--- config.mk ---
export PLATFORM = asap7
export DESIGN_NAME = sync_fifo
export DESIGN_NICKNAME = d
export VERILOG_FILES = /design/src/rtl/sync_fifo_pkg.sv /design/src/rtl/sync_fifo_mem.sv /design/src/rtl/sync_fifo.sv
export SDC_FILE = /design/constraint.sdc
export NUM_CORES = 1
export LEC_CHECK = 0
export BUFFER_PORTS_ARGS = -buffer_cell BUFx3_ASAP7_75t_R
export CAP_MARGIN = 15
export CORE_ASPECT_RATIO = 1.75
export CORE_MARGIN = 3
export CORE_UTILIZATION = 55
export CORNER = BC
export CTS_BUF_LIST = BUFx16f_ASAP7_75t_R
export CTS_CLUSTER_SIZE = 20
export DETAILED_ROUTE_END_ITERATION = 7
export MAX_ROUTING_LAYER = M5
export PLACE_DENSITY = 0.73
export SYNTH_ARGS = -nofsm -noshare
export SYNTH_HDL_FRONTEND = slang
export SYNTH_SLANG_ARGS = --single-unit
--- constraint.sdc ---
# times in ps, capacitances in fF
create_clock -name clk -period 260 [get_ports clk]
set_clock_uncertainty 20 [all_clocks]
set_input_delay 13 -clock clk [delete_from_list [all_inputs] [get_ports clk]]
set_output_delay 13 -clock clk [all_outputs]
set_load 10 [all_outputs]
--- src/rtl/sync_fifo_pkg.sv ---
// -----------------------------------------------------------------------------
// sync_fifo_pkg
//   Shared constants and types for the single-clock FIFO.
//
//   Contents:
//     ADDR_WIDTH_DEF : default log2 of FIFO depth (5 -> 32 entries)
//     DATA_WIDTH_DEF : default data word width (8 bits)
//     DEPTH_DEF      : default number of entries, 2**ADDR_WIDTH_DEF
//     ptr_t          : read/write pointer, one wrap bit above the address bits
//     data_t         : one stored data word
//
//   Optional build macro used by the FIFO: FIFO_ERR_FLAGS_EN.
// -----------------------------------------------------------------------------
package sync_fifo_pkg;

  localparam int unsigned ADDR_WIDTH_DEF = 5;
  localparam int unsigned DATA_WIDTH_DEF = 8;
  localparam int unsigned DEPTH_DEF      = 2 ** ADDR_WIDTH_DEF;

  // The extra MSB separates "same slot, same lap" (empty) from
  // "same slot, one lap apart" (full).
  typedef logic [ADDR_WIDTH_DEF:0]   ptr_t;
  typedef logic [DATA_WIDTH_DEF-1:0] data_t;

endpackage : sync_fifo_pkg

--- src/rtl/sync_fifo_mem.sv ---
// -----------------------------------------------------------------------------
// sync_fifo_mem
//   Simple dual-port storage for sync_fifo: one synchronous write port and
//   one registered read port on the same clock.
//
//   Ports:
//     clk       : clock, all updates on the rising edge
//     rst       : synchronous active-high reset, clears the read register only
//     wr_en_i   : write strobe (already qualified by the FIFO's full check)
//     wr_addr_i : write address
//     wr_data_i : write data
//     rd_en_i   : read strobe (already qualified by the FIFO's empty check)
//     rd_addr_i : read address
//     rd_data_o : registered read data, holds when rd_en_i is low
// -----------------------------------------------------------------------------
module sync_fifo_mem
  import sync_fifo_pkg::*;
#(
  parameter int unsigned ADDR_WIDTH = ADDR_WIDTH_DEF,
  parameter int unsigned DATA_WIDTH = DATA_WIDTH_DEF
) (
  input  logic                  clk,
  input  logic                  rst,
  input  logic                  wr_en_i,
  input  logic [ADDR_WIDTH-1:0] wr_addr_i,
  input  logic [DATA_WIDTH-1:0] wr_data_i,
  input  logic                  rd_en_i,
  input  logic [ADDR_WIDTH-1:0] rd_addr_i,
  output logic [DATA_WIDTH-1:0] rd_data_o
);

  localparam int unsigned DEPTH = 2 ** ADDR_WIDTH;

  logic [DATA_WIDTH-1:0] mem_q [DEPTH];
  logic [DATA_WIDTH-1:0] rd_data_q;

  // NOTE: the storage array has no reset; a reset loop over every word
  // would stop it mapping onto RAM, and stale contents are unreachable
  // once the pointers are cleared.
  always_ff @(posedge clk) begin
    if (wr_en_i) begin
      mem_q[wr_addr_i] <= wr_data_i;
    end
  end

  // The read register does reset, so data_out is a known 0 after reset,
  // and it keeps its value whenever no read is accepted.
  always_ff @(posedge clk) begin
    if (rst) begin
      rd_data_q <= '0;
    end else if (rd_en_i) begin
      rd_data_q <= mem_q[rd_addr_i];
    end
  end

  assign rd_data_o = rd_data_q;

endmodule : sync_fifo_mem

--- src/rtl/sync_fifo.sv ---
// -----------------------------------------------------------------------------
// sync_fifo
//   Single-clock first-in first-out buffer of 2**ADDR_WIDTH words of
//   DATA_WIDTH bits. Writes to a full FIFO and reads from an empty FIFO are
//   ignored. Read data is registered (one cycle latency).
//
//   Ports:
//     clk            : clock, all state updates on the rising edge
//     rst            : synchronous active-high reset, priority over all else
//     data_in        : write data
//     Wr_enable      : write request, accepted when not full
//     Read_enable    : read request, accepted when not empty
//     data_out       : registered read data, holds when no read is accepted
//     empty_flag     : FIFO holds 0 entries
//     full_flag      : FIFO holds 2**ADDR_WIDTH entries
//   With FIFO_ERR_FLAGS_EN defined, additionally:
//     overflow_flag  : sticky, set by a write request while full
//     underflow_flag : sticky, set by a read request while empty
// -----------------------------------------------------------------------------
module sync_fifo
  import sync_fifo_pkg::*;
#(
  parameter int unsigned ADDR_WIDTH = ADDR_WIDTH_DEF,
  parameter int unsigned DATA_WIDTH = DATA_WIDTH_DEF
) (
  input  logic                  clk,
  input  logic                  rst,
  input  logic [DATA_WIDTH-1:0] data_in,
  input  logic                  Wr_enable,
  input  logic                  Read_enable,
  output logic [DATA_WIDTH-1:0] data_out,
  output logic                  empty_flag,
  output logic                  full_flag
`ifdef FIFO_ERR_FLAGS_EN
  ,
  output logic                  overflow_flag,
  output logic                  underflow_flag
`endif
);

  localparam logic [ADDR_WIDTH:0] PTR_ONE = {{ADDR_WIDTH{1'b0}}, 1'b1};

  logic [ADDR_WIDTH:0] wr_ptr_q, wr_ptr_d;
  logic [ADDR_WIDTH:0] rd_ptr_q, rd_ptr_d;
  logic                wr_accept;
  logic                rd_accept;

  // Flags come straight from the registered pointers, so they reflect an
  // accepted access in the cycle after its edge.
  assign empty_flag = (wr_ptr_q == rd_ptr_q);
  assign full_flag  = (wr_ptr_q[ADDR_WIDTH-1:0] == rd_ptr_q[ADDR_WIDTH-1:0]) &&
                      (wr_ptr_q[ADDR_WIDTH] != rd_ptr_q[ADDR_WIDTH]);

  // Each side is judged on the pre-edge flags only: when full only the read
  // can go, when empty only the write can go (no fall-through).
  assign wr_accept = Wr_enable   & ~full_flag;
  assign rd_accept = Read_enable & ~empty_flag;

  // NOTE: next-state values get a default first so no path leaves them
  // unassigned, which would otherwise infer a latch.
  always_comb begin
    wr_ptr_d = wr_ptr_q;
    rd_ptr_d = rd_ptr_q;
    if (wr_accept) begin
      wr_ptr_d = wr_ptr_q + PTR_ONE;
    end
    if (rd_accept) begin
      rd_ptr_d = rd_ptr_q + PTR_ONE;
    end
  end

  // NOTE: state registers use non-blocking assignments so every flop
  // samples pre-edge values regardless of block evaluation order.
  always_ff @(posedge clk) begin
    if (rst) begin
      wr_ptr_q <= '0;
      rd_ptr_q <= '0;
    end else begin
      wr_ptr_q <= wr_ptr_d;
      rd_ptr_q <= rd_ptr_d;
    end
  end

  // Reads and writes never touch the same slot in one cycle: equal low
  // address bits mean either empty (read blocked) or full (write blocked).
  sync_fifo_mem #(
    .ADDR_WIDTH (ADDR_WIDTH),
    .DATA_WIDTH (DATA_WIDTH)
  ) u_mem (
    .clk       (clk),
    .rst       (rst),
    .wr_en_i   (wr_accept),
    .wr_addr_i (wr_ptr_q[ADDR_WIDTH-1:0]),
    .wr_data_i (data_in),
    .rd_en_i   (rd_accept),
    .rd_addr_i (rd_ptr_q[ADDR_WIDTH-1:0]),
    .rd_data_o (data_out)
  );

`ifdef FIFO_ERR_FLAGS_EN
  logic overflow_q;
  logic underflow_q;

  // Sticky error indications; only reset clears them.
  always_ff @(posedge clk) begin
    if (rst) begin
      overflow_q  <= 1'b0;
      underflow_q <= 1'b0;
    end else begin
      if (Wr_enable && full_flag) begin
        overflow_q <= 1'b1;
      end
      if (Read_enable && empty_flag) begin
        underflow_q <= 1'b1;
      end
    end
  end

  assign overflow_flag  = overflow_q;
  assign underflow_flag = underflow_q;
`endif

endmodule : sync_fifo

==> impl_metrics.ini, run 1 <==
[grt]
overflow = 0
grt_first_pass_wirelength_um = 7131
grt_max_degree = 57
grt_pass1_vias = 12730
grt.total_usage_pct = 11.37

[clock_tree]
clk_pin_slew_ps = 12
htree_levels = 1
max-clock-path-buffers = 3
cts_sinks = 276
clock_latency_ps = 57
cts_buffers = 17
cts-root-buf = BUFx16f
tritoncts = built

[sta]
max_freq_mhz = 3739
min_period_ps = 267.5
setup_tns_ps = -92.64
timing.slew.headroom_pct = 64.48
setup_ws_ps = -7.450
setup_violations = 35
slew_violations = 0
hold_viol = 0
period_share_pct = 102.9
rsz0062_at_grt = true
whs_ps = 3.402
worst_slew_pin_slew_ps = 113.7

[finish]
antenna-diode-count = 0
final_layout_size_suffix_gt1_share_pct = 22.22
regArea_um2 = 80.51
n_fill_cell = 1908
mostFrequentLayoutCells = AO21x1, INVx1, DFFHQNx1
final_cells = 1867
area_delta_synth_final_pct = 5.966
multi_input_area_um2 = 96.18
finalNetCount = 1690
final_common_cell = AO21x1

[detailed_routing]
wire_per_inst_um = 2.575
viasPerCell = 7.632
wl_m2_um = 1628
dr_wl_m4_um = 437
detail_route.drc_violations = 0
vias = 14250
dr_wl_m3_um = 2622
drtIter0Drc = 394
top_layer_used = M5
wl_um = 4807
firstDrtPassIters = 4
antenna_left = 0

[power_and_ir_drop]
switching_power_uw = 1245
peakVddDrop_uv = 8028
p_per_area_mw_per_mm2 = 19850
seqPwrFrac_pct = 43.5
combPwrFrac_pct = 28.7
p_sw_share_pct = 29.57
p_int_uw = 2966
p_leak_uw = 0.1497
clockPowerShare_pct = 27.9

[floorplan]
initial_utilization_pct = 56.10
die_w_um = 20.42
core_um2 = 356.8
die_area_um2 = 637.8
io_pins = 22
row_count = 92
dieHeight_um = 31.24

[logic_synthesis]
netlist_instances = 1677
synth.distinct_cells = 29
netlist_area_um2 = 200.2
ys_warn_count = 1
avgSynthCellArea_um2 = 0.1194
ys_seq_elements = 276
ys_seq_area_share_pct = 40.21
synth.net_count = 1689

[setup_path]
cp_data_arrival_time_ps = 293
critPathKind = flop to flop
critPathMaxFanout = 56
crit_path_start_kind = flop
cp-end-kind = flop
crit_required_ps = 285

[run_status]
violations = setup timing
outcome = complete, but fails checks

[placed_design]
post-place-cells = 1799
gp_routability_congestion = 0.6807
portBuffers = 21
dpl.hpwl_um = 3146

[job]
max_cap_viol_count = 0

[min_path]
hold_path_class = input port to flop
==> cell type report <==
class	count	area share (%)
Multi-Input combinational cell	983	45.35
Sequential cell	276	37.96
Timing Repair Buffer	124	5.733
Inverter	276	5.699
Clock buffer	17	2.571
Tap cell	184	2.530
Clock inverter	7	0.1581
==> cells by family (layout without fill, tap and decap cells) <==
logic type | Yosys count | in the layout | synth area share (%)
simple gates | 504 | 504 | 22.63
compound gates | 468 | 468 | 24.36
buf+inv | 418 | 424 | 11.91
flops | 276 | 276 | 40.21
xor+xnor | 11 | 11 | 0.8887
==> cells in the mapped netlist <==
cell type	instances	area share, %
AOI21x1	2	0.12
NAND3x2	1	0.15
AO221x1	16	1.2
BUFx12f	1	0.13
XOR2x1	1	0.087
BUFx6f	13	0.95
NAND2x2	14	1.0
BUFx3	13	0.57
AND2x2	82	3.6
AOI221x1	32	3.3
OR3x1	35	1.5
DFFHQNx1	276	40
OA211x2	71	4.1
AO21x2	37	1.9
NAND2x1	84	3.7
OA21x2	11	0.56
AO21x1	288	13
AO32x1	8	0.47
XOR2x2	5	0.40
XNOR2x2	5	0.40
BUFx2	113	4.1
OAI21x1	3	0.17
AND3x1	269	12
BUFx4f	2	0.12
INVx1	276	6.0
NOR3x1	1	0.080
AND3x2	2	0.10
NOR2x1	13	0.57
OR5x1	3	0.17
==> critical path, cell delays in order, from the launching register on <==
cell      delay, ps
DFFHQNx3         55
BUFx12f          18
BUFx12f          14
AND2x4           33
AO21x1           19
AOI221x1         20
AO221x1          26
AO32x1           18
==> timing repair <==
action	4_1_cts	5_1_grt
pin swaps	1	20
gates resized for setup	0	23
setup buffers	0	6
gates cloned	0	1
hold buffers	37	0
endpoints found under the setup margin	2	30
hold endpoints to repair	276	0
==> sequential cells by signal (all words and copies together) (netlist names) <==
name,cells
u_mem.mem_q,256
u_mem.rd_data_o,8
rd_ptr_q,6
wr_ptr_q,6
==> per-layer routing <==
metal | GRT usage [%] | up-vias
M3 | 20.30 | 853
M4 | 1.086 | 71
M7 | - | -
M6 | - | 0
M5 | 1.722 | 0
M1 | - | 5584
M2 | 18.46 | 7741
==> through the flow <==
step	utilization, %	area (µm²)	setup slack, ps	total power [µW]
5_1_grt	59.44	212.1	-8.500	4287
4_1_cts	58.95	210.3	0.7584	4160
3_5_place_dp	56.57	201.8	-3.649	3023
6_report	59.44	212.1	-7.450	4211
2_1_floorplan	-	200.2	0.1835	2861
3_3_place_gp	56.57	201.8	-2.805	3024
==> final timing paths <==
check | start | to | slack (ps) | cells after the start
max reg2reg | rd_ptr_q[0]$_SDFFE_PP0P_ | u_mem.rd_data_o[4]$_SDFFE_PP0P_ | -7 | 7
min | Read_enable | rd_ptr_q[2]$_SDFFE_PP0P_ | 3 | 6
min reg2reg | u_mem.mem_q[17][0]$_DFFE_PP_ | u_mem.mem_q[17][0]$_DFFE_PP_ | 24 | 2
max | rd_ptr_q[0]$_SDFFE_PP0P_ | u_mem.rd_data_o[4]$_SDFFE_PP0P_ | -7 | 7
==> power by group through the flow <==
stage | logic (µW) | registers [µW] | clock network [µW]
2_1_floorplan | 990 | 1870 | 0
4_1_cts | 1160 | 1830 | 1170
3_5_place_dp | 1140 | 1880 | 0
5_1_grt | 1240 | 1830 | 1210
6_report | 1210 | 1830 | 1170
3_3_place_gp | 1140 | 1880 | 0
Power figures use the tool's default switching activity.
==> inputs of run 2 (changes only) <==
--- a/config.mk
+++ b/config.mk
@@ -16,6 +16,7 @@
 export DETAILED_ROUTE_END_ITERATION = 7
 export MAX_ROUTING_LAYER = M5
 export PLACE_DENSITY = 0.73
+export RECOVER_POWER = 25
 export SYNTH_ARGS = -nofsm -noshare
 export SYNTH_HDL_FRONTEND = slang
 export SYNTH_SLANG_ARGS = --single-unit
==> run 2 against run 1 <==
The run still ends with setup timing unresolved. Critical endpoint unchanged. Critical path depth did not move. Core utilization barely moved. Flip-flop and latch count is the same.
==> impl_metrics.ini, run 2 (same netlist as run 1, synthesis figures left out) <==
[finish]
largest_register = u_mem.mem_q
antenna-diode-count = 0
final_common_cell = AO21x1
final_cells = 1867
n_fill_cell = 1913
mostFrequentLayoutCells = AO21x1, INVx1, DFFHQNx1
final_layout_size_suffix_gt1_share_pct = 22.22
largest_register_ffs = 256
finalNetCount = 1690
final_util_pct = 59.41
area_delta_synth_final_pct = 5.908

[run_status]
violations = setup timing
outcome = complete, but fails checks

[floorplan]
io_pins = 22
initial_utilization_pct = 56.10
core_um2 = 356.8
die_area_um2 = 637.8
dieHeight_um = 31.24
die_w_um = 20.42
row_count = 92

[grt]
grt.total_usage_pct = 11.37
grt_first_pass_wirelength_um = 7131
grt_max_degree = 57
grt_pass1_vias = 12730
overflow = 0

[sta]
min_period_ps = 267.5
rsz0062_at_grt = true
timing.slew.headroom_pct = 64.48
period_share_pct = 102.9
max_freq_mhz = 3739
slew_violations = 0
worst_slew_pin_slew_ps = 113.7
setup_ws_ps = -7.450
setup_violations = 35
hold_viol = 0

[detailed_routing]
detail_route.drc_violations = 0
antenna_left = 0
wl_um = 4807
wire_per_inst_um = 2.575
drtIter0Drc = 394
vias = 14250
firstDrtPassIters = 4
viasPerCell = 7.631

[setup_path]
crit_required_ps = 285
cp_data_arrival_time_ps = 293
cp-startpoint = rd_ptr_q[0]$_SDFFE_PP0P_
reg2reg_depth = 7
cp-end-kind = flop
critPathMaxFanout = 56
crit_path_start_kind = flop
critPathKind = flop to flop
worstReg2RegStart = rd_ptr_q[0]$_SDFFE_PP0P_

[power_and_ir_drop]
p_leak_uw = 0.1495
p_per_area_mw_per_mm2 = 19850
peakVddDrop_uv = 8028

[min_path]
worstHoldPathCells = 6
hold_start = Read_enable
hold_path_class = input port to flop

[placed_design]
portBuffers = 21
pre_cts_ws_ps = -3.649
dpl.hpwl_um = 3146
post-place-cells = 1799
gp_routability_congestion = 0.6807

[clock_tree]
clock_latency_ps = 57
cts_buffers = 17
max-clock-path-buffers = 3
clk_pin_slew_ps = 12
cts-root-buf = BUFx16f
htree_levels = 1
cts_sinks = 276
tritoncts = built

[job]
max_cap_viol_count = 0
run 2: worst paths after layout:
check	endpoint	slack, ps
worst max-delay path	u_mem.rd_data_o[4]$_SDFFE_PP0P_	-7
worst min-delay path	rd_ptr_q[2]$_SDFFE_PP0P_	3
worst max register to register	u_mem.rd_data_o[4]$_SDFFE_PP0P_	-7
worst min register to register	u_mem.mem_q[17][0]$_DFFE_PP_	24
run 2: cell type report:
class	count	area (µm²)	area share, %
Clock buffer	17	5.453	2.572
Clock inverter	7	0.3353	0.1582
Inverter	276	12.09	5.702
Multi-Input combinational cell	983	96.18	45.37
Sequential cell	276	80.51	37.98
Tap cell	184	5.365	2.531
Timing Repair Buffer	124	12.04	5.681
run 2: metrics by stage:
| stage | power, µW | setup TNS (ps) | hold WS, ps | cell area [µm²] |
|---|---|---|---|---|
| floorplan | 2861 | 0 | 4.293 | 200.2 |
| global placement | 3024 | -8.627 | 24.29 | 201.8 |
| detailed placement | 3023 | -10.62 | 24.31 | 201.8 |
| CTS | 4160 | 0 | 0.2644 | 210.3 |
| global route | 4283 | -166.1 | 3.624 | 212.0 |
| finish | 4207 | -92.75 | 3.402 | 212.0 |
run 2: timing repair:
item                                    4_1_cts  5_1_grt
endpoints found under the setup margin        2       30
hold endpoints to repair                    276        0
hold buffers                                 37        0
pin swaps                                     1       20
setup buffers                                 0        6
cloned                                        0        1
resized for setup                             0       23
run 2: power breakdown:
part	switching [µW]	leakage (µW)	internal (µW)	total [µW]
clock	569	0.00569	604	1170
combinational	617	0.0984	586	1200
sequential	58.0	0.0454	1770	1830
run 2: metal layers:
layer,global-route usage (%),routed length [µm],up-vias
M1,-,-,5584
M2,18.46,1629,7740
M3,20.30,2622,853
M4,1.086,437,71
M5,1.722,118,0
M6,-,0,0
M7,-,0,-
run 2: worst max-delay path, stage by stage (launching register included):
cell and delay, ps:
DFFHQNx3 55, BUFx12f 18, BUFx12f 14, AND2x4 33, AO21x1 19, AOI221x1 20, AO221x1 26, AO32x1 18
